This design was run with modified .lib files in place of the original ASAP7 PDK's. Gate delays, capacitances and power were changed (see the excerpt below), so these are not the results of the original ASAP7. The PDK's .lef, .gds and wire RC files are unchanged.

==> src/rtl/divider_pkg.sv <==
// Shared types and constants for the serial signed divider.
package divider_pkg;

  typedef enum logic [1:0] {
    IDLE,
    CALC,
    FIX
  } div_state_e;

  localparam int DIV_W     = 32;
  localparam int DIV_CNT_W = $clog2(DIV_W) + 1;

endpackage

==> src/rtl/div_sub_stage.sv <==
// Trial subtract for the restoring divider: WIDTH+1-bit difference plus a non-negative flag.
module div_sub_stage #(
  parameter int W = 32
) (
  input  logic [W:0] minuend,
  input  logic [W:0] subtrahend,
  output logic [W:0] diff,
  output logic       nonneg
);

  assign diff   = minuend - subtrahend;
  assign nonneg = ~diff[W];

endmodule

==> src/rtl/signed_divider.sv <==
// Serial radix-2 restoring signed divider, one quotient bit per clock, sign-magnitude.
// Optional: define SIGNED_DIVIDER_EARLY_DBZ_EN to skip the iterations for a zero divisor.
//
// state | meaning
// IDLE  | waiting for start, last result held on q/r/dbz
// CALC  | WIDTH shift/subtract iterations
// FIX   | apply signs or divide-by-zero forcing, pulse done
module signed_divider
  import divider_pkg::*;
#(
  parameter int WIDTH = DIV_W
) (
  input  logic             clk,
  input  logic             rst_n,
  input  logic             start,
  input  logic [WIDTH-1:0] a,
  input  logic [WIDTH-1:0] b,
  output logic [WIDTH-1:0] q,
  output logic [WIDTH-1:0] r,
  output logic             busy,
  output logic             done,
  output logic             dbz
);

  localparam int CNT_W = $clog2(WIDTH) + 1;
  localparam logic [CNT_W-1:0] LAST_CNT = CNT_W'(WIDTH - 1);

  div_state_e       state;
  logic [WIDTH-1:0] dvd;
  logic [WIDTH-1:0] divisor;
  // The remainder stays below |divisor| <= 2^(WIDTH-1), so WIDTH bits of storage
  // suffice; the subtractor itself carries the extra sign bit.
  logic [WIDTH-1:0] rem;
  logic [CNT_W-1:0] cnt;
  logic [WIDTH-1:0] a_lat;
  logic             sign_q;
  logic             sign_r;
  logic             zero;

  logic [WIDTH:0]   shifted;
  logic [WIDTH:0]   trial;
  logic             nonneg;

  function automatic logic [WIDTH-1:0] mag(input logic [WIDTH-1:0] v);
    return v[WIDTH-1] ? -v : v;
  endfunction

  assign shifted = {rem, dvd[WIDTH-1]};

  div_sub_stage #(.W(WIDTH)) u_sub (
    .minuend   (shifted),
    .subtrahend({1'b0, divisor}),
    .diff      (trial),
    .nonneg    (nonneg)
  );

  always_ff @(posedge clk or negedge rst_n) begin
    if (!rst_n) begin
      state   <= IDLE;
      dvd     <= '0;
      divisor <= '0;
      rem     <= '0;
      cnt     <= '0;
      a_lat   <= '0;
      sign_q  <= 1'b0;
      sign_r  <= 1'b0;
      zero    <= 1'b0;
      q       <= '0;
      r       <= '0;
      busy    <= 1'b0;
      done    <= 1'b0;
      dbz     <= 1'b0;
    end else begin
      done <= 1'b0;
      case (state)
        IDLE: begin
          if (start) begin
            dvd     <= mag(a);
            divisor <= mag(b);
            a_lat   <= a;
            sign_q  <= a[WIDTH-1] ^ b[WIDTH-1];
            sign_r  <= a[WIDTH-1];
            zero    <= (b == '0);
            rem     <= '0;
            cnt     <= '0;
            busy    <= 1'b1;
`ifdef SIGNED_DIVIDER_EARLY_DBZ_EN
            state   <= (b == '0) ? FIX : CALC;
`else
            state   <= CALC;
`endif
          end
        end
        CALC: begin
          rem <= nonneg ? trial[WIDTH-1:0] : shifted[WIDTH-1:0];
          dvd <= {dvd[WIDTH-2:0], nonneg};
          cnt <= cnt + CNT_W'(1);
          if (cnt == LAST_CNT) state <= FIX;
        end
        FIX: begin
          if (zero) begin
            q   <= '1;
            r   <= a_lat;
            dbz <= 1'b1;
          end else begin
            q   <= sign_q ? -dvd : dvd;
            r   <= sign_r ? -rem : rem;
            dbz <= 1'b0;
          end
          done  <= 1'b1;
          busy  <= 1'b0;
          state <= IDLE;
        end
        default: state <= IDLE;
      endcase
    end
  end

endmodule

==> config.mk <==
export PLATFORM = asap7
export DESIGN_NAME = signed_divider
export DESIGN_NICKNAME = d
export VERILOG_FILES = /design/src/rtl/divider_pkg.sv /design/src/rtl/div_sub_stage.sv /design/src/rtl/signed_divider.sv
export SDC_FILE = /design/constraint.sdc
export NUM_CORES = 1
export LEC_CHECK = 0
export ABC_CLOCK_PERIOD_IN_PS = 399
export BC_NLDM_LIB_FILES = /design/modified/asap7sc7p5t_AO_RVT_FF_nldm_211120.lib /design/modified/asap7sc7p5t_INVBUF_RVT_FF_nldm_220122.lib /design/modified/asap7sc7p5t_OA_RVT_FF_nldm_211120.lib /design/modified/asap7sc7p5t_SIMPLE_RVT_FF_nldm_211120.lib /design/modified/asap7sc7p5t_SEQ_RVT_FF_nldm_220123.lib
export BUFFER_PORTS_ARGS = -buffer_cell BUFx2_ASAP7_75t_R
export CORE_ASPECT_RATIO = 1.1
export CORE_MARGIN = 1
export CORE_UTILIZATION = 30
export CORNER = BC
export CTS_CLUSTER_SIZE = 28
export DETAILED_ROUTE_END_ITERATION = 12
export PLACE_DENSITY = 0.46
export REMOVE_ABC_BUFFERS = 1
export SETUP_SLACK_MARGIN = 2.0
export SYNTH_ARGS = -nofsm -noshare
export SYNTH_HDL_FRONTEND = slang
export SYNTH_HIERARCHICAL = 1
export SYNTH_MINIMUM_KEEP_SIZE = 0
export SYNTH_SLANG_ARGS = --single-unit
==> constraint.sdc <==
# times in ps, capacitances in fF
create_clock -name clk -period 399 [get_ports clk]
set_input_delay 19.95 -clock clk [delete_from_list [all_inputs] [get_ports clk]]
set_output_delay 19.95 -clock clk [all_outputs]
set_load 5 [all_outputs]
==> asap7_excerpts/config.mk <==
# Some lines of asap7/config.mk
# The design's config.mk overrides what is set with ?=.
export DONT_USE_CELLS          = *x1p*_ASAP7* *xp*_ASAP7*
export DONT_USE_CELLS          += SDF* ICG*
export PLACE_DENSITY ?= 0.60
export MIN_ROUTING_LAYER       ?= M2
export MIN_CLK_ROUTING_LAYER   ?= M4
export MAX_ROUTING_LAYER       ?= M7
==> asap7_excerpts/tech.lef <==
# Some lines of asap7/lef/asap7_tech_1x_201209.lef
LAYER M2
  TYPE ROUTING ;
  DIRECTION HORIZONTAL ;
  WIDTH 0.018 ;
  PITCH 0.045 0.036 ;
END M2
LAYER M3
  TYPE ROUTING ;
  DIRECTION VERTICAL ;
  PITCH 0.036 ;
  WIDTH 0.018 ;
END M3
LAYER M4
  TYPE ROUTING ;
  DIRECTION HORIZONTAL ;
  PITCH 0.048 ;
  WIDTH 0.024 ;
END M4
LAYER M5
  TYPE ROUTING ;
  DIRECTION VERTICAL ;
  PITCH 0.048 ;
  WIDTH 0.024 ;
END M5
LAYER M6
  TYPE ROUTING ;
  DIRECTION HORIZONTAL ;
  PITCH 0.064 ;
  WIDTH 0.032 ;
END M6
LAYER M7
  TYPE ROUTING ;
  DIRECTION VERTICAL ;
  PITCH 0.064 ;
  WIDTH 0.032 ;
  TYPE ROUTING ;
  DIRECTION VERTICAL ;
END M7
# Some lines of asap7/lef/asap7sc7p5t_28_R_1x_220121a.lef
SITE asap7sc7p5t
  CLASS CORE ;
  SIZE 0.054 BY 0.270 ;
END asap7sc7p5t
==> asap7_excerpts/setRC.tcl <==
# Some lines of asap7/setRC.tcl
# kohm/um and fF/um, for estimates until the routed wires are extracted.
set_layer_rc -layer M2 -resistance 4.62311E-02 -capacitance 1.84542E-01
set_layer_rc -layer M3 -resistance 3.63251E-02 -capacitance 1.53955E-01
set_layer_rc -layer M4 -resistance 2.03083E-02 -capacitance 1.89434E-01
set_layer_rc -layer M5 -resistance 1.93005E-02 -capacitance 1.71593E-01
set_layer_rc -layer M6 -resistance 1.18619E-02 -capacitance 1.76146E-01
set_layer_rc -layer M7 -resistance 1.25311E-02 -capacitance 1.47030E-01
set_wire_rc -signal -resistance 3.23151E-02 -capacitance 1.73323E-01
set_wire_rc -clock -resistance 5.13971E-02 -capacitance 1.44549E-01
==> asap7_excerpts/modified/cells.lib <==
/* modified .lib (not the original values) */
/* Excerpt of the modified library that the flow read. It holds, for a selection of cell families,
   the type with the most total area after synthesis (run 1). Some cells of the worst setup path
   after synthesis (run 1) are included. Some of that path's arcs have their delay table, with only
   the index points near the path's slews and loads. Of an arc's conditions, only those that set its
   delay on the path are kept. The other tables are samples, cut to their first index points. All
   files have the units and conditions of the first. Everything else is left out. */
/* /design/modified/asap7sc7p5t_AO_RVT_FF_nldm_211120.lib (modified) */
library (asap7sc7p5t_AO_RVT_FF_nldm_211120) {
  delay_model : table_lookup;
  capacitive_load_unit (1,ff);
  leakage_power_unit : "1pW";
  time_unit : "1ps";
  voltage_unit : "1V";
  nom_voltage : 0.77;
  lu_table_template (delay_template_7x7_x1) {
    variable_1 : input_net_transition;
    variable_2 : total_output_net_capacitance;
  }
  power_lut_template (power_template_7x7_x1) {
    variable_1 : input_transition_time;
    variable_2 : total_output_net_capacitance;
  }
  cell (AO21x1_ASAP7_75t_R) {
    area : 0.08748;
    leakage_power () {
      value : 138.606;
    }
    pin (Y) {
      direction : output;
      function : "(A1 * A2) + (B)";
      internal_power () {
        related_pin : "B";
        when : "(!A1 * !A2)";
        rise_power (power_template_7x7_x1) {
          index_1 ("5, 10");
          index_2 ("0.72, 1.44");
          values ( \
            "0.105879, 0.11086", \
            "0.100795, 0.104893" \
          );
        }
      }
    }
    pin (A1) {
      direction : input;
      capacitance : 0.613808;
    }
    pin (A2) {
      direction : input;
      capacitance : 0.627831;
    }
    pin (B) {
      direction : input;
      capacitance : 0.628118;
    }
  }
  cell (AO32x1_ASAP7_75t_R) {
    area : 0.11664;
    pin (Y) {
      direction : output;
      function : "(A1 * A2 * A3) + (B1 * B2)";
      timing () {
        related_pin : "A3";
        timing_sense : positive_unate;
        timing_type : combinational;
        when : "(A1 * A2 * !B1 * !B2)";
        cell_rise (delay_template_7x7_x1) {
          index_1 ("5, 10");
          index_2 ("0.72, 1.44");
          values ( \
            "15.4003, 17.6734", \
            "16.0537, 18.33" \
          );
        }
      }
    }
    pin (A1) {
      direction : input;
      capacitance : 0.550374;
    }
    pin (A2) {
      direction : input;
      capacitance : 0.46504;
    }
    pin (A3) {
      direction : input;
      capacitance : 0.512274;
    }
    pin (B1) {
      direction : input;
      capacitance : 0.48105;
    }
    pin (B2) {
      direction : input;
      capacitance : 0.438658;
    }
  }
}
/* /design/modified/asap7sc7p5t_INVBUF_RVT_FF_nldm_220122.lib (modified) */
library (asap7sc7p5t_INVBUF_RVT_FF_nldm_211120) {
  lu_table_template (delay_template_7x7_x1) {
    variable_1 : input_net_transition;
    variable_2 : total_output_net_capacitance;
  }
  cell (BUFx2_ASAP7_75t_R) {
    area : 0.0729;
    leakage_power () {
      value : 91.3275;
    }
    pin (Y) {
      direction : output;
      function : "A";
      timing () {
        related_pin : "A";
        timing_sense : positive_unate;
        timing_type : combinational;
        cell_fall (delay_template_7x7_x1) {
          index_1 ("10, 20");
          index_2 ("1.44, 2.88, 5.76, 11.52");
          values ( \
            "16.2356, 18.6247, 22.7138, 30.2089", \
            "19.6113, 22.0098, 26.1018, 33.5513" \
          );
        }
      }
    }
    pin (A) {
      direction : input;
      capacitance : 0.530879;
    }
  }
  cell (INVx1_ASAP7_75t_R) {
    area : 0.04374;
    leakage_power () {
      value : 48.9243;
    }
    pin (Y) {
      direction : output;
      function : "!A";
      timing () {
        related_pin : "A";
        timing_sense : negative_unate;
        timing_type : combinational;
        cell_rise (delay_template_7x7_x1) {
          index_1 ("5, 10, 20");
          index_2 ("1.44, 2.88, 5.76, 11.52");
          values ( \
            "7.60293, 11.7043, 19.7937, 35.9638", \
            "9.38648, 13.4694, 21.6009, 37.7384", \
            "12.3634, 17.1995, 25.3354, 41.4215" \
          );
        }
      }
    }
    pin (A) {
      direction : input;
      capacitance : 0.786273;
    }
  }
}
/* /design/modified/asap7sc7p5t_OA_RVT_FF_nldm_211120.lib (modified) */
library (asap7sc7p5t_OA_RVT_FF_nldm_211120) {
  lu_table_template (delay_template_7x7_x1) {
    variable_1 : input_net_transition;
    variable_2 : total_output_net_capacitance;
  }
  cell (OA21x2_ASAP7_75t_R) {
    area : 0.10206;
    leakage_power () {
      value : 113.657;
    }
    pin (Y) {
      direction : output;
      function : "(A1 * B) + (A2 * B)";
    }
    pin (A1) {
      direction : input;
      capacitance : 0.599806;
    }
    pin (A2) {
      direction : input;
      capacitance : 0.629035;
    }
    pin (B) {
      direction : input;
      capacitance : 0.617231;
    }
  }
  cell (OA31x2_ASAP7_75t_R) {
    area : 0.2187;
    pin (Y) {
      direction : output;
      function : "(A1 * B1) + (A2 * B1) + (A3 * B1)";
      timing () {
        related_pin : "A2";
        timing_sense : positive_unate;
        timing_type : combinational;
        cell_rise (delay_template_7x7_x1) {
          index_1 ("5, 10, 20, 40");
          index_2 ("1.44, 2.88");
          values ( \
            "16.9483, 19.3238", \
            "18.0588, 20.4451", \
            "20.6337, 22.9898", \
            "24.9339, 27.3331" \
          );
        }
      }
    }
    pin (A1) {
      direction : input;
      capacitance : 0.947553;
    }
    pin (A2) {
      direction : input;
      capacitance : 0.951731;
    }
    pin (A3) {
      direction : input;
      capacitance : 1.12393;
    }
    pin (B1) {
      direction : input;
      capacitance : 0.539479;
    }
  }
}
/* /design/modified/asap7sc7p5t_SIMPLE_RVT_FF_nldm_211120.lib (modified) */
library (asap7sc7p5t_SIMPLE_RVT_FF_nldm_250407) {
  lu_table_template (delay_template_7x7) {
    variable_1 : input_net_transition;
    variable_2 : total_output_net_capacitance;
  }
  power_lut_template (power_template_7x7) {
    variable_1 : input_transition_time;
    variable_2 : total_output_net_capacitance;
  }
  cell (AND2x2_ASAP7_75t_R) {
    area : 0.08748;
    cell_leakage_power : 155.362;
    leakage_power () {
      value : 155.362;
    }
    pin (Y) {
      direction : output;
      function : "(A * B)";
      timing () {
        related_pin : "A";
        timing_sense : positive_unate;
        timing_type : combinational;
        cell_rise (delay_template_7x7) {
          index_1 ("5, 10, 20");
          index_2 ("1.44, 2.88, 5.76");
          values ( \
            "12.6074, 14.7662, 18.4901", \
            "13.4489, 15.6056, 19.3246", \
            "14.9508, 17.1189, 20.8489" \
          );
        }
      }
    }
    pin (A) {
      direction : input;
      capacitance : 0.51463;
    }
    pin (B) {
      direction : input;
      capacitance : 0.52508;
    }
  }
  cell (MAJx2_ASAP7_75t_R) {
    area : 0.13122;
    cell_leakage_power : 181.365;
    leakage_power () {
      value : 181.365;
    }
    pin (Y) {
      direction : output;
      function : "(A * B) + (A * C) + (B * C)";
      timing () {
        related_pin : "C";
        timing_sense : positive_unate;
        timing_type : combinational;
        when : "(A * !B)";
        cell_rise (delay_template_7x7) {
          index_1 ("40, 80, 160");
          index_2 ("1.44, 2.88, 5.76");
          values ( \
            "34.18, 38.0899, 44.7201", \
            "40.2727, 44.3142, 51.0655", \
            "47.7797, 52.0793, 59.0567" \
          );
        }
      }
    }
    pin (A) {
      direction : input;
      capacitance : 0.792107;
    }
    pin (B) {
      direction : input;
      capacitance : 1.50084;
    }
    pin (C) {
      direction : input;
      capacitance : 1.29247;
    }
  }
  cell (NAND2x1_ASAP7_75t_R) {
    area : 0.08748;
    cell_leakage_power : 117.567;
    leakage_power () {
      value : 117.567;
    }
    pin (Y) {
      direction : output;
      function : "(!A) + (!B)";
      timing () {
        related_pin : "A";
        timing_sense : negative_unate;
        timing_type : combinational;
        cell_rise (delay_template_7x7) {
          index_1 ("5, 10, 20");
          index_2 ("0.72, 1.44");
          values ( \
            "7.36719, 9.26934", \
            "8.92428, 10.8378", \
            "11.6796, 13.9564" \
          );
        }
      }
    }
    pin (A) {
      direction : input;
      capacitance : 1.03582;
    }
    pin (B) {
      direction : input;
      capacitance : 1.03733;
    }
  }
  cell (NOR2x1_ASAP7_75t_R) {
    area : 0.08748;
    cell_leakage_power : 38.992;
    leakage_power () {
      value : 38.992;
    }
    pin (Y) {
      direction : output;
      function : "(!A * !B)";
    }
    pin (A) {
      direction : input;
      capacitance : 1.10033;
    }
    pin (B) {
      direction : input;
      capacitance : 1.11523;
    }
  }
  cell (NOR2x2_ASAP7_75t_R) {
    area : 0.1458;
    pin (Y) {
      direction : output;
      function : "(!A * !B)";
      timing () {
        related_pin : "B";
        timing_sense : negative_unate;
        timing_type : combinational;
        cell_fall (delay_template_7x7) {
          index_1 ("5, 10, 20, 40");
          index_2 ("1.44, 2.88");
          values ( \
            "8.33274, 10.9454", \
            "10.234, 13.0452", \
            "12.6877, 16.4053", \
            "15.9706, 20.8031" \
          );
        }
      }
    }
    pin (A) {
      direction : input;
      capacitance : 2.12939;
    }
    pin (B) {
      direction : input;
      capacitance : 2.24885;
    }
  }
  cell (OR2x2_ASAP7_75t_R) {
    area : 0.08748;
    cell_leakage_power : 88.6432;
    leakage_power () {
      value : 88.6432;
    }
    pin (Y) {
      direction : output;
      function : "(A) + (B)";
      timing () {
        related_pin : "A";
        timing_sense : positive_unate;
        timing_type : combinational;
        cell_rise (delay_template_7x7) {
          index_1 ("5, 10");
          index_2 ("1.44, 2.88");
          values ( \
            "13.2838, 15.4743", \
            "14.7353, 16.92" \
          );
        }
      }
    }
    pin (A) {
      direction : input;
      capacitance : 0.694684;
    }
    pin (B) {
      direction : input;
      capacitance : 0.692171;
    }
  }
  cell (TIEHIx1_ASAP7_75t_R) {
    area : 0.04374;
    cell_leakage_power : 1.11565;
    leakage_power () {
      value : 1.11565;
    }
    pin (H) {
      direction : output;
      function : "1";
    }
  }
  cell (XNOR2x2_ASAP7_75t_R) {
    area : 0.16038;
    cell_leakage_power : 169.802;
    leakage_power () {
      value : 169.802;
    }
    pin (Y) {
      direction : output;
      function : "(A * B) + (!A * !B)";
      internal_power () {
        related_pin : "B";
        rise_power (power_template_7x7) {
          index_1 ("5, 10, 20");
          index_2 ("1.44, 2.88");
          values ( \
            "1.49907, 1.52273", \
            "1.48475, 1.507", \
            "1.47607, 1.49876" \
          );
        }
      }
    }
    pin (A) {
      direction : input;
      capacitance : 1.17964;
    }
    pin (B) {
      direction : input;
      capacitance : 1.10563;
    }
  }
  cell (XOR2x1_ASAP7_75t_R) {
    area : 0.17496;
    pin (Y) {
      direction : output;
      function : "(A * !B) + (!A * B)";
      timing () {
        related_pin : "B";
        timing_sense : positive_unate;
        timing_type : combinational;
        when : "!A";
        cell_fall (delay_template_7x7) {
          index_1 ("10, 20");
          index_2 ("2.88, 5.76, 11.52");
          values ( \
            "17.4274, 20.7527, 26.6534", \
            "19.9427, 23.2896, 29.1968" \
          );
        }
      }
    }
    pin (A) {
      direction : input;
      capacitance : 1.85349;
    }
    pin (B) {
      direction : input;
      capacitance : 1.84964;
    }
  }
}
/* /design/modified/asap7sc7p5t_SEQ_RVT_FF_nldm_220123.lib (modified) */
library (asap7sc7p5t_SEQ_RVT_FF_nldm_220123) {
  lu_table_template (delay_template_7x7) {
    variable_1 : input_net_transition;
    variable_2 : total_output_net_capacitance;
  }
  power_lut_template (passive_power_template_7x1) {
    variable_1 : input_transition_time;
  }
  cell (DFFASRHQNx1_ASAP7_75t_R) {
    area : 0.37908;
    leakage_power () {
      value : 200.205;
    }
    pin (QN) {
      direction : output;
      function : "IQN";
      timing () {
        related_pin : "CLK";
        timing_sense : non_unate;
        timing_type : rising_edge;
        cell_fall (delay_template_7x7) {
          index_1 ("5, 10, 20");
          index_2 ("0.72, 1.44");
          values ( \
            "30.6788, 33.9702", \
            "31.9659, 35.2614", \
            "34.3197, 37.6101" \
          );
        }
      }
    }
    pin (CLK) {
      direction : input;
      capacitance : 0.62894;
      internal_power () {
        when : "(!D * !RESETN * !SETN * !QN)";
        rise_power (passive_power_template_7x1) {
          index_1 ("5, 10, 20");
          values ( \
            "0.438195, 0.431855, 0.425713" \
          );
        }
      }
    }
    pin (D) {
      direction : input;
      capacitance : 0.779286;
    }
    pin (RESETN) {
      direction : input;
      capacitance : 1.00364;
    }
    pin (SETN) {
      direction : input;
      capacitance : 1.45558;
    }
    ff (IQN,IQNN) {
      clear : "!SETN";
      clocked_on : "CLK";
      next_state : "!D";
      preset : "!RESETN";
    }
  }
}
# results with the modified .lib
# After elaboration in Yosys (flattened, before gate mapping)
# Index checks and enable logic that the tools add are counted.
dict set report totals {
  reg_bits 206
  output_inout_bits 67
}
dict set report classes {
  add_sub_neg 6
  eq_ne 5
  mux 20
  n_bitwise 2
  reduce_logical 8
}
# op count
set op_table {}
lappend op_table {{32-bit two-way mux} 9}
lappend op_table {{32-bit negator} 4}
lappend op_table {{32-bit case mux with 2 select lines} 2}
lappend op_table {{33-bit by 32-bit subtractor with 33-bit output} 1}
lappend op_table {{32-bit zero test} 1}
lappend op_table {{6-bit case mux with 2 select lines} 1}
lappend op_table {{2-bit AND reduction} 4}
lappend op_table {{6-bit by 1-bit adder with 6-bit output, second input constant} 1}
lappend op_table {{6-bit by 5-bit == test with 1-bit output, second input constant} 1}
lappend op_table {{6-bit two-way mux} 1}
lappend op_table {{2-bit two-way mux} 2}
lappend op_table {{2-bit inequality test, second input constant} 2}
lappend op_table {{2-bit case mux with 2 select lines} 1}
lappend op_table {{2-bit nonzero test} 2}
lappend op_table {{1-bit two-way mux} 3}
lappend op_table {{2-bit by 1-bit == test with 1-bit output, second input constant} 1}
lappend op_table {{2-bit == test, second input constant} 1}
lappend op_table {{2-bit zero test} 1}
lappend op_table {{1-bit case mux with 2 select lines} 1}
lappend op_table {{1-bit NOT} 1}
lappend op_table {{1-bit bitwise XOR} 1}

# Depth between registers and ports, before layout
# Gate-level depths: netlist (run 1).
dict set report depth {
  word_depth 4
  ltp_mapped 15
  mapped_depth_nobuf 14
}

# Cells and area by module
# The synthesis (run 1) kept the hierarchy.
# module instances cells_per_inst area_per_inst_um2
set modules_own_cells {}
lappend modules_own_cells {signed_divider 1 1295 184.874}
lappend modules_own_cells {div_sub_stage 1 340 38.083}

# Worst setup path after synthesis (run 1)
# No wires, ideal clock.
dict set report synth_path {
  path_kind {register to register}
  startpoint {register rem[0]}
  endpoint {register rem[17]}
  setup_time_ps 12.6
  t_arrival_ps 349.5
  required_ps 386.4
  slack_ps 37.0
  stages_incl_launch_ff 16
  path_buffers 2
  period_less_slack_ps 362.0
  cell_sequence {DFFASRHQNx1 BUFx2 INVx1 INVx1 FAx1 MAJx2 OA211x2 OA31x2 OA211x2 NOR2x2 OA21x2 XOR2x1 INVx1 BUFx2 AO21x1 AO32x1}
}
dict set report synth_between {
  elab_chain_len 3
}
# element line_no
set synth_lines {}
lappend synth_lines {{start, declared} signed_divider.sv:33} ;# logic [WIDTH-1:0] rem;
lappend synth_lines {{start signal, assigned} signed_divider.sv:95} ;# rem <= nonneg ? trial[WIDTH-1:0] : shifted[WIDTH-1:0];
lappend synth_lines {{33-bit by 32-bit subtractor with 33-bit output} div_sub_stage.sv:11} ;# assign diff = minuend - subtrahend;
lappend synth_lines {{32-bit two-way mux} signed_divider.sv:95}
lappend synth_lines {{32-bit case mux with 2 select lines} signed_divider.sv:75} ;# case (state)
# Every way passes these cells.
# A chain may end at the register's enable or synchronous reset.

# Worst setup path after layout (run 1)
dict set report layout_path {
  startpoint {register dvd[31]}
  endpoint {register dvd[0]}
}
dict set report layout_between {
  elab_chain_len 3
}
# element line_no
set layout_lines {}
lappend layout_lines {{start, declared} signed_divider.sv:29} ;# logic [WIDTH-1:0] dvd;
lappend layout_lines {{start signal, assigned} signed_divider.sv:78} ;# dvd <= mag(a);
lappend layout_lines {{start signal, assigned} signed_divider.sv:96} ;# dvd <= {dvd[WIDTH-2:0], nonneg};
lappend layout_lines {{33-bit by 32-bit subtractor with 33-bit output} div_sub_stage.sv:11}
lappend layout_lines {{1-bit NOT} div_sub_stage.sv:12} ;# assign nonneg = ~diff[W];
lappend layout_lines {{via nonneg} signed_divider.sv:42} ;# logic nonneg;
lappend layout_lines {{32-bit case mux with 2 select lines} signed_divider.sv:75}
# The timed path passes the listed nets, and every way through them passes these cells.

# Cells and area after synthesis (run 1), for the excerpt's cell types
# cell_type count total_area_um2
set synth_cell_usage {}
lappend synth_cell_usage {DFFASRHQNx1 205 77.711}
lappend synth_cell_usage {XNOR2x2 132 21.170}
lappend synth_cell_usage {AO21x1 170 14.872}
lappend synth_cell_usage {AND2x2 101 8.835}
lappend synth_cell_usage {OA21x2 83 8.471}
lappend synth_cell_usage {INVx1 190 8.311}
lappend synth_cell_usage {BUFx2 103 7.509}
lappend synth_cell_usage {NOR2x1 59 5.161}
lappend synth_cell_usage {AO32x1 36 4.199}
lappend synth_cell_usage {OR2x2 46 4.024}
lappend synth_cell_usage {NAND2x1 41 3.587}
lappend synth_cell_usage {MAJx2 27 3.543}
lappend synth_cell_usage {OA31x2 11 2.406}
lappend synth_cell_usage {XOR2x1 2 0.350}
lappend synth_cell_usage {NOR2x2 1 0.146}
lappend synth_cell_usage {TIEHIx1 1 0.044}
lappend synth_cell_usage {{other types (35)} 427 52.619}
lappend synth_cell_usage {{all cells} 1635 222.957}

# Cell delays on the worst setup path before layout (run 1)
# No wires, ideal clock.
dict set report synth_path_start {
  path_kind {register to register}
  launch_clk_at_ps 0.0
}
# cell_type pins edges input_slew_ps fanout load_cap_fF arc_delay_ps t_out_ps
set synth_path_arcs {}
lappend synth_path_arcs {DFFASRHQNx1 {CLK -> QN} {rise -> fall} 0.0 1 0.53 28.5 28.5}
lappend synth_path_arcs {BUFx2 {A -> Y} {fall -> fall} 11.0 7 4.89 21.8 50.4}
lappend synth_path_arcs {INVx1 {A -> Y} {fall -> rise} 16.4 4 2.39 14.3 64.7}
lappend synth_path_arcs {INVx1 {A -> Y} {rise -> fall} 19.3 3 4.30 18.8 83.4}
lappend synth_path_arcs {FAx1 {A -> CON} {fall -> rise} 26.1 2 2.40 41.5 125.0}
lappend synth_path_arcs {MAJx2 {C -> Y} {rise -> rise} 65.1 2 1.18 37.3 162.3}
lappend synth_path_arcs {OA211x2 {A2 -> Y} {rise -> rise} 13.4 3 2.78 20.7 182.9}
lappend synth_path_arcs {OA31x2 {A2 -> Y} {rise -> rise} 12.4 2 1.67 19.0 202.0}
lappend synth_path_arcs {OA211x2 {A2 -> Y} {rise -> rise} 9.1 3 4.09 21.6 223.5}
lappend synth_path_arcs {NOR2x2 {B -> Y} {rise -> fall} 15.7 2 1.78 12.4 235.9}
lappend synth_path_arcs {OA21x2 {A1 -> Y} {fall -> fall} 16.6 2 3.63 20.1 256.0}
lappend synth_path_arcs {XOR2x1 {B -> Y} {fall -> fall} 11.8 6 3.39 18.5 274.5}
lappend synth_path_arcs {INVx1 {A -> Y} {fall -> rise} 17.0 6 3.48 17.8 292.2}
lappend synth_path_arcs {BUFx2 {A -> Y} {rise -> rise} 25.7 10 6.28 27.3 319.5}
lappend synth_path_arcs {AO21x1 {A2 -> Y} {rise -> rise} 23.6 1 0.51 14.2 333.7}
lappend synth_path_arcs {AO32x1 {A3 -> Y} {rise -> rise} 6.5 1 0.78 15.8 349.5}
dict set report synth_path_end {
  t_arrival_ps 349.5
  required_ps 386.4
  slack_ps 37.0
}

# results with the modified .lib
==> reports/qor.txt, run 1 <==
Status -> finished, final reports clean
Fill count -> 3,717
Area post-placement -> 244 sq um
Setup TNS -> 0 ps
Final min period -> 376 ps
Worst Path Max Fanout -> 20
Area of the multi-input gates -> 128 sq um
Post CTS Setup Buffer Count -> 0
Post-synthesis cell count -> 1,634
Root Driver -> BUFx8
Setup Skew -> 6.61 ps
Global route hottest layer -> M2
Worst hold path class -> in2reg
Setup CP Type -> reg2reg
First-pass GRT wire length -> 8610 um
Max_cap viols -> 0
LEAKAGE -> 176 nW
Drt total wl -> 5640 um
Critical path capture point type -> flip-flop
Remaining DRCs -> 0
Finish-stage setup viols -> 0
Final Cycle Share -> 94.2%
Largest net degree at the start of global routing -> 74
Diode count -> 0
Routability congestion estimate -> 0.578
Register area -> 77.7 sq um
Die Area -> 856 sq um
GRT overflow -> 0
M3 GRT Util -> 17.2%
Routed wl M3 -> 2940 um
Final slew viol count -> 0
M4 wire len -> 276 um
Global Route Usage Sum -> 7.80%
Longest Clk Path Bufs -> 3
DP HPWL -> 4230 um
Fin nets -> 2,157
M2 WL -> 2280 um
Number of global-route vias before repair -> 15,300
Worst-Margin Slew -> 280 ps
Rows -> 105
Syn Area/Cell -> 0.136 sq um
Clock transition at path regs -> 15 ps
Die Span X -> 28.0 um
# IOs -> 134
# H-tree levels -> 1
Share of cells above drive strength 1 -> 40.5%
RSZ-0062 raised after global routing -> no
Skew-Pair Late Insertion Delay -> 71 ps
Clk sinks -> 205
Post-Syn Area -> 223 sq um
Post-route cell area -> 264 sq um
Max Fclk -> 2660 MHz
PortBufs -> 133
Worst EP arrival -> 434 ps
Die Ht -> 30.6 um
Core area -> 735 sq um
CTS tree -> built
Total number of vias -> 16,600
Initial DRT Pass Iterations -> 4
Final setup margin -> 23.1 ps
Startpoint types -> flip-flop
Worst hold margin -> 3.03 ps
Worst vdd ir -> 8.28 mV
TritonCTS Buffers -> 16
Synth warn -> 33
Drt wl/cell -> 2.39 um
Area Overhead vs Synth -> 18.7%
Starting Density -> 30.3%
M4 usage -> 1.19%
Initial DRC Count -> 348
Rel. slew slack -> 12.4%
M2 Use GR -> 17.8%
Pwr Density -> 30,100 nW/um^2
Hold Fails Final Rpt -> 0
Place WS -> 17.1 ps
DR vias/cell -> 7.01
Post-DRT Antenna Nets -> 0
Worst path required time -> 457 ps
-- what timing repair did --
item                                   CTS  global route
endpoints found under the hold margin  163             0
gates resized for setup                  0             1
hold buffers                           175             0
setup endpoints to repair                0             1
-- registers in the layout, summed over array words and instances, names as in the netlist --
name / flops
q: 32
cnt: 6
dbz: 1
divisor: 32
rem: 32
state: 2
busy: 1
zero: 1
done: 1
r: 32
sign_q: 1
a_lat: 32
dvd: 32
-- layer usage --
metal  share of wire [%]  vias to the layer above
M1                     -                     6344
M5                   2.5                        0
M2                    40                     9435
M3                    52                      670
M6                     0                        0
M4                   4.9                      109
M7                     0                        -
-- placed cells by master, fill, tap and decap left out, drive strengths merged, types with 11 or more instances in the layout --
cell type,n
AND2,102
AND3,58
AND4,39
AND5,14
AO21,170
AO221,31
AO32,36
AOI21,34
AOI22,34
BUF,368
DFFASRHQN,205
INV,194
MAJ,27
NAND2,41
NOR2,60
OA21,83
OA211,21
OA31,11
OAI21,44
OR2,47
OR3,37
OR4,20
TIEHI,205
XNOR2,140
XOR2,32
-- worst max-delay path, cell delays in order, from the launching register on --
cell	delay, ps
DFFASRHQNx1	38
INVx1	11
INVx1	14
AND2x2	17
FAx1	29
MAJx2	43
OA211x2	24
OA31x2	17
OA211x2	25
NOR2x2	14
OA21x2	17
XOR2x2	31
INVx1	13
BUFx3	28
OA211x2	25
AOI21x1	9
-- final timing paths --
kind                                     start                  end  slack [ps]  cells past startpoint
setup / recovery           dvd[31]$_DFFE_PN0P_   dvd[0]$_DFFE_PN0P_          23                     15
hold / removal                           a[19]  dvd[19]$_DFFE_PN0P_           3                      5
setup reg to reg           dvd[31]$_DFFE_PN0P_   dvd[0]$_DFFE_PN0P_          23                     15
hold reg to reg              r[22]$_DFFE_PN0P_    r[22]$_DFFE_PN0P_          33                      1
max in group asynchronous                rst_n    r[20]$_DFFE_PN0P_         279                      4
min in group asynchronous                rst_n   dvd[9]$_DFFE_PN0P_          11                      3
-- final cells by class --
class,count,share of cell area [%]
Clock buffer,25,2.78
Clock inverter,2,0.0606
Multi-Input combinational cell,1125,48.5
Tie cell,206,3.41
Sequential cell,205,29.4
Timing Repair Buffer,343,9.77
Tap cell,263,2.90
Inverter,192,3.20
-- metrics by stage --
step | util [%] | total power, mW | instances
global route | 36.0 | 8.24 | 2361
floorplan | - | 6.39 | 1728
finish | 36.0 | 7.96 | 2361
global placement | 33.2 | 6.99 | 2159
CTS | 36.0 | 8.00 | 2361
detailed placement | 33.2 | 7.00 | 2159
-- where the power goes --
group	internal (mW)	switching (mW)
clock	0.554	0.345
sequential	1.62	0.421
combinational	2.84	2.19
No activity file was read; power rests on OpenSTA's default activity.
==> run 2: changes to the inputs <==
- ABC_CLOCK_PERIOD_IN_PS: 399 -> 430
- CORE_UTILIZATION: 30 -> 40
- PLACE_DENSITY: 0.46 -> 0.57
- clock period: 399 -> 430 ps (I/O delays scaled with it)
# results with the modified .lib
==> reports/qor.txt, run 2 (synthesis results as in run 1) <==
Pwr Density -> 27,800 nW/um^2 (was 30,100 nW/um^2)
DR vias/cell -> 7.25 (was 7.01)
Drt wl/cell -> 2.22 um (was 2.39 um)
Skew-Pair Late Insertion Delay -> 69 ps (was 71 ps)
Finished Core Util -> 46.7% (was 36.0%)
Die Span X -> 24.5 um (was 28.0 um)
Worst-Margin Slew -> 216 ps (was 280 ps)
Share of cells above drive strength 1 -> 39.4% (was 40.5%)
Starting Density -> 40.4% (was 30.3%)
Die Ht -> 26.8 um (was 30.6 um)
First-pass GRT wire length -> 7790 um (was 8610 um)
Root Driver -> BUFx8 (unchanged)
RSZ-0062 raised after global routing -> no (unchanged)
Setup Skew -> 6.10 ps (was 6.61 ps)
LEAKAGE -> 172 nW (was 176 nW)
Initial DRT Pass Iterations -> 4 (unchanged)
Max layer used -> M5 (unchanged)
Worst Path Max Fanout -> 33 (was 20)
Initial DRC Count -> 288 (was 348)
DP HPWL -> 3710 um (was 4230 um)
M4 wire len -> 324 um (was 276 um)
Startpoint types -> flip-flop (unchanged)
Rel. slew slack -> 32.4% (was 12.4%)
Setup CP Type -> reg2reg (unchanged)
Routability congestion estimate -> 0.607 (was 0.578)
Status -> finished, final reports clean (unchanged)
Drt total wl -> 4980 um (was 5640 um)
Rows -> 91 (was 105)
Number of global-route vias before repair -> 15,100 (was 15,300)
# H-tree levels -> 1 (unchanged)
PortBufs -> 133 (unchanged)
Max Fclk -> 2610 MHz (was 2660 MHz)
# IOs -> 134 (unchanged)
Post-Place Cells -> 2,064 (was 2,159)
GRT overflow -> 0 (unchanged)
Post-DRT Antenna Nets -> 0 (unchanged)
Most common cell after layout, fill and taps aside -> BUFx2 (unchanged)
Hold Fails Final Rpt -> 0 (unchanged)
Largest net degree at the start of global routing -> 69 (was 74)
Final min period -> 384 ps (was 376 ps)
Clk sinks -> 205 (unchanged)
Worst vdd ir -> 9.07 mV (was 8.28 mV)
Total number of vias -> 16,300 (was 16,600)
Total Power -> 7.18 mW (was 7.96 mW)
Die Area -> 655 sq um (was 856 sq um)
Finish-stage setup viols -> 0 (unchanged)
Core area -> 552 sq um (was 735 sq um)
Worst hold path class -> in2reg (unchanged)
Fin nets -> 2,123 (was 2,157)
Longest Clk Path Bufs -> 3 (unchanged)
Routed wl M3 -> 2630 um (was 2940 um)
Worst path required time -> 486 ps (was 457 ps)
Area Overhead vs Synth -> 15.7% (was 18.7%)
Clock transition at path regs -> 14 ps (was 15 ps)
Commonest cells after routing, fill and taps aside -> 288 x BUFx2, 205 x DFFASRHQNx1, 205 x TIEHIx1, 190 x INVx1, 170 x AO21x1 (was 307 x BUFx2, 205 x DFFASRHQNx1, 205 x TIEHIx1, 190 x INVx1, 170 x AO21x1)
Diode count -> 0 (unchanged)
Setup TNS -> 0 ps (unchanged)
Worst EP arrival -> 440 ps (was 434 ps)
Final Cycle Share -> 89.3% (was 94.2%)
M2 WL -> 1890 um (was 2280 um)
TritonCTS Buffers -> 15 (was 16)
Final slew viol count -> 0 (unchanged)
Post-route insts no fill -> 2,244 (was 2,361)
Critical path capture point type -> flip-flop (unchanged)
Global Route Usage Sum -> 9.15% (was 7.80%)
Remaining DRCs -> 0 (unchanged)
Max_cap viols -> 0 (unchanged)
CTS tree -> built (unchanged)
## run 2: changes by cell type in the layout (fill, tap and decap cells not counted), sizes merged
cell and delta:
BUF -37, INV +1
## run 2: worst paths after layout
check                                      end                from  slack [ps]  cells past startpoint
setup / recovery            rem[3]$_DFFE_PN0P_  rem[0]$_DFFE_PN0P_          46                     14
hold / removal              dvd[4]$_DFFE_PN0P_                a[4]           4                      5
setup reg to reg            rem[3]$_DFFE_PN0P_  rem[0]$_DFFE_PN0P_          46                     14
hold reg to reg              r[30]$_DFFE_PN0P_   r[30]$_DFFE_PN0P_          32                      1
max in group asynchronous    r[17]$_DFFE_PN0P_               rst_n         340                      4
min in group asynchronous  rem[18]$_DFFE_PN0P_               rst_n          12                      4
## run 2: stage by stage
step,hold WS [ps],instance area (sq um),worst slack [ps]
6_report,4.10,258,46.2
5_1_grt,0.322,258,33.8
4_1_cts,0.253,258,45.6
3_5_place_dp,32.6,241,48.9
3_3_place_gp,32.4,241,52.7
2_1_floorplan,7.30,223,-110
## run 2: what timing repair did
| action | CTS | global route |
|---|---|---|
| setup buffers | 0 | 0 |
| hold buffers | 155 | 1 |
| endpoints found under the hold margin | 140 | 4 |
| resized for setup | 0 | 0 |
## run 2: layout make-up
type	instances	area, sq um
Clock inverter	3	0.233
Tie cell	206	9.01
Sequential cell	205	77.7
Tap cell	182	5.31
Inverter	192	8.46
Multi-Input combinational cell	1125	128
Fill cell	2880	294
Clock buffer	21	5.69
Timing Repair Buffer	310	23.1
## run 2: layer usage
| layer | GRT usage [%] | vias up |
|---|---|---|
| M7 | 0 | - |
| M6 | 0 | 0 |
| M5 | 1.60 | 0 |
| M4 | 1.39 | 112 |
| M3 | 20.5 | 673 |
| M2 | 20.6 | 9222 |
| M1 | - | 6267 |
## run 2: worst max-delay path: stages, from the launching register on
cell and delay (ps):
DFFASRHQNx1 48, INVx1 21, INVx1 21, FAx1 45, MAJx2 39, OA211x2 21, OA31x2 20, OA211x2 22
NOR2x2 13, OA21x2 18, XOR2x1 15, INVx1 7, BUFx3 36, AO21x1 19, AO32x1 16
## run 2: power breakdown
part,internal [mW],switching [mW],total [mW]
combinational,2.60,1.99,4.59
sequential,1.50,0.393,1.90
clock,0.394,0.302,0.696
==> run 3: changes to the inputs <==
- CORE_UTILIZATION: 40 -> 30
- GPL_TIMING_DRIVEN: not set -> 0
- PLACE_DENSITY: 0.57 -> 0.46
- SETUP_SLACK_MARGIN: 2.0 -> 50.0
# results with the modified .lib
==> reports/qor.txt, run 3 (synthesis results as in run 1) <==
Status -> finished, final reports clean (unchanged)
Final min period -> 366 ps (was 384 ps)
Critical path capture point type -> flip-flop (unchanged)
Area post-placement -> 245 sq um (was 241 sq um)
Drt wl/cell -> 2.36 um (was 2.22 um)
Routed wl M3 -> 2940 um (was 2630 um)
Final setup margin -> 63.8 ps (was 46.2 ps)
Worst hold path class -> in2reg (unchanged)
M4 wire len -> 253 um (was 324 um)
Most common cell after layout, fill and taps aside -> BUFx2 (unchanged)
Global Route Usage Sum -> 7.57% (was 9.15%)
# IOs -> 134 (unchanged)
Fill count -> 3,671 (was 2,880)
Hold path start -> a[22] (was a[4])
LEAKAGE -> 179 nW (was 172 nW)
Rows -> 105 (was 91)
TritonCTS Buffers -> 16 (was 15)
Place WS -> -79.7 ps (was 48.9 ps)
DP HPWL -> 4160 um (was 3710 um)
Worst vdd ir -> 6.52 mV (was 9.07 mV)
Diode count -> 0 (unchanged)
Hold Fails Final Rpt -> 0 (unchanged)
Worst hold margin -> 3.04 ps (was 4.10 ps)
Rel. slew slack -> 35.6% (was 32.4%)
CP peak stage delay -> 40 ps (was 48 ps)
Final Cycle Share -> 85.2% (was 89.3%)
Hold endpoint -> dvd[22]$_DFFE_PN0P_ (was dvd[4]$_DFFE_PN0P_)
Largest net degree at the start of global routing -> 72 (was 69)
Cell Chain, Critical Path -> INVx2 > INVx2 > AND2x2 > FAx1 > MAJx2 > OA211x2 > OA31x2 > OA211x2 > NOR2x2 > OA21x2 > XOR2x2 > BUFx6f > BUFx3 > AND2x2 > AO21x1 > AO32x1 (was INVx1 > INVx1 > FAx1 > MAJx2 > OA211x2 > OA31x2 > OA211x2 > NOR2x2 > OA21x2 > XOR2x1 > INVx1 > BUFx3 > AO21x1 > AO32x1)
RSZ-0062 raised after global routing -> no (unchanged)
Max layer used -> M5 (unchanged)
Initial DRT Pass Iterations -> 4 (unchanged)
# H-tree levels -> 1 (unchanged)
Remaining DRCs -> 0 (unchanged)
Root Driver -> BUFx8 (unchanged)
DR vias/cell -> 7.00 (was 7.25)
Skew-Pair Late Insertion Delay -> 70 ps (was 69 ps)
Pwr Density -> 28,000 nW/um^2 (was 27,800 nW/um^2)
GRT overflow -> 0 (unchanged)
Worst Path Max Fanout -> 5 (was 33)
Drt total wl -> 5530 um (was 4980 um)
Commonest cells after routing, fill and taps aside -> 297 x BUFx2, 205 x DFFASRHQNx1, 205 x TIEHIx1, 185 x INVx1, 170 x AO21x1 (was 288 x BUFx2, 205 x DFFASRHQNx1, 205 x TIEHIx1, 190 x INVx1, 170 x AO21x1)
Area of the multi-input gates -> 129 sq um (was 128 sq um)
PortBufs -> 133 (unchanged)
M2 WL -> 2210 um (was 1890 um)
Post-DRT Antenna Nets -> 0 (unchanged)
Post-route insts no fill -> 2,344 (was 2,244)
Final slew viol count -> 0 (unchanged)
Slack of the worst reg-to-reg path -> 64 ps (was 46 ps)
Slowest CP cell -> DFFASRHQNx1 (unchanged)
Die Area -> 856 sq um (was 655 sq um)
Setup Skew -> 6.28 ps (was 6.10 ps)
Post-route cell area -> 265 sq um (was 258 sq um)
Clk sinks -> 205 (unchanged)
Routability congestion estimate -> 0.564 (was 0.607)
Area Overhead vs Synth -> 19.1% (was 15.7%)
Worst EP arrival -> 423 ps (was 440 ps)
Startpoint types -> flip-flop (unchanged)
Worst-Margin Slew -> 206 ps (was 216 ps)
Reg2reg end -> rem[3]$_DFFE_PN0P_ (unchanged)
Die Ht -> 30.6 um (was 26.8 um)
Total number of vias -> 16,400 (was 16,300)
R2R Path Start -> dvd[31]$_DFFE_PN0P_ (was rem[0]$_DFFE_PN0P_)
Worst R2R Path Depth -> 16 (was 14)
Max_cap viols -> 0 (unchanged)
Finished Core Util -> 36.1% (was 46.7%)
Die Span X -> 28.0 um (was 24.5 um)
Core area -> 735 sq um (was 552 sq um)
Finish-stage setup viols -> 0 (unchanged)
Max Fclk -> 2730 MHz (was 2610 MHz)
Total Power -> 7.43 mW (was 7.18 mW)
Setup CP Type -> reg2reg (unchanged)
Fin nets -> 2,140 (was 2,123)
Worst Setup SP -> dvd[31]$_DFFE_PN0P_ (was rem[0]$_DFFE_PN0P_)
Register area -> 77.7 sq um (unchanged)
Starting Density -> 30.3% (was 40.4%)
Clock transition at path regs -> 15 ps (was 14 ps)
Hold-critical path depth -> 5 (unchanged)
Worst path required time -> 487 ps (was 486 ps)
Longest Clk Path Bufs -> 3 (unchanged)
CTS tree -> built (unchanged)
Initial DRC Count -> 420 (was 288)
Number of global-route vias before repair -> 15,400 (was 15,100)
Share of cells above drive strength 1 -> 40.2% (was 39.4%)
Post-Place Cells -> 2,136 (was 2,064)
Setup TNS -> 0 ps (unchanged)
First-pass GRT wire length -> 8420 um (was 7790 um)
[run 3: final cells by class]
type | instances | area share, %
tap | 263 | 2.89
clock buffer | 25 | 2.53
sequential | 205 | 29.3
tie | 206 | 3.40
multi-input combinational | 1127 | 48.5
clock inverter | 2 | 0.0549
inverter | 192 | 3.24
timing repair buffer | 323 | 10.1
timing repair inverter | 1 | 0.0385
[run 3: worst max path at each step]
| stage | end | cells after the start |
|---|---|---|
| after global routing | rem[3]$_DFFE_PN0P_ | 16 |
| after floorplan | r[2]$_DFFE_PN0P_ | 5 |
| after global placement | r[8]$_DFFE_PN0P_ | 5 |
| after CTS | rem[3]$_DFFE_PN0P_ | 16 |
| after detailed placement | rem[27]$_DFFE_PN0P_ | 14 |
| final | rem[3]$_DFFE_PN0P_ | 16 |
[run 3: layer usage]
metal  vias to the layer above  GRT usage [%]
M4                         112           1.13
M2                        9369           16.8
M7                           -              0
M5                           0           1.28
M3                         613           17.2
M6                           0              0
M1                        6310              -
[run 3: critical path, delay by kind of cell, from the launching register on]
| kind | cells | cell delay (ps) |
|---|---|---|
| flops | 1 | 40 |
| compound gates | 6 | 109 |
| simple gates | 3 | 40 |
| xor+xnor | 1 | 24 |
| fa+ha+maj | 2 | 73 |
| buf+inv | 4 | 60 |
[run 3: repair_timing]
| item | CTS | global route |
|---|---|---|
| hold buffers | 163 | 1 |
| endpoints found under the hold margin | 234 | 1 |
| setup buffers | 10 | 3 |
| resized for setup | 11 | 0 |
| pin swaps | 3 | 4 |
| gates cloned | 3 | 1 |
| setup endpoints to repair | 45 | 34 |
[run 3: report_power, final]
part	leakage (nW)	total (mW)	switching [mW]	internal, mW
clock network	7.13	0.774	0.312	0.462
registers	24.2	1.92	0.416	1.50
logic	148	4.73	2.03	2.70
total	179	7.43	2.76	4.66
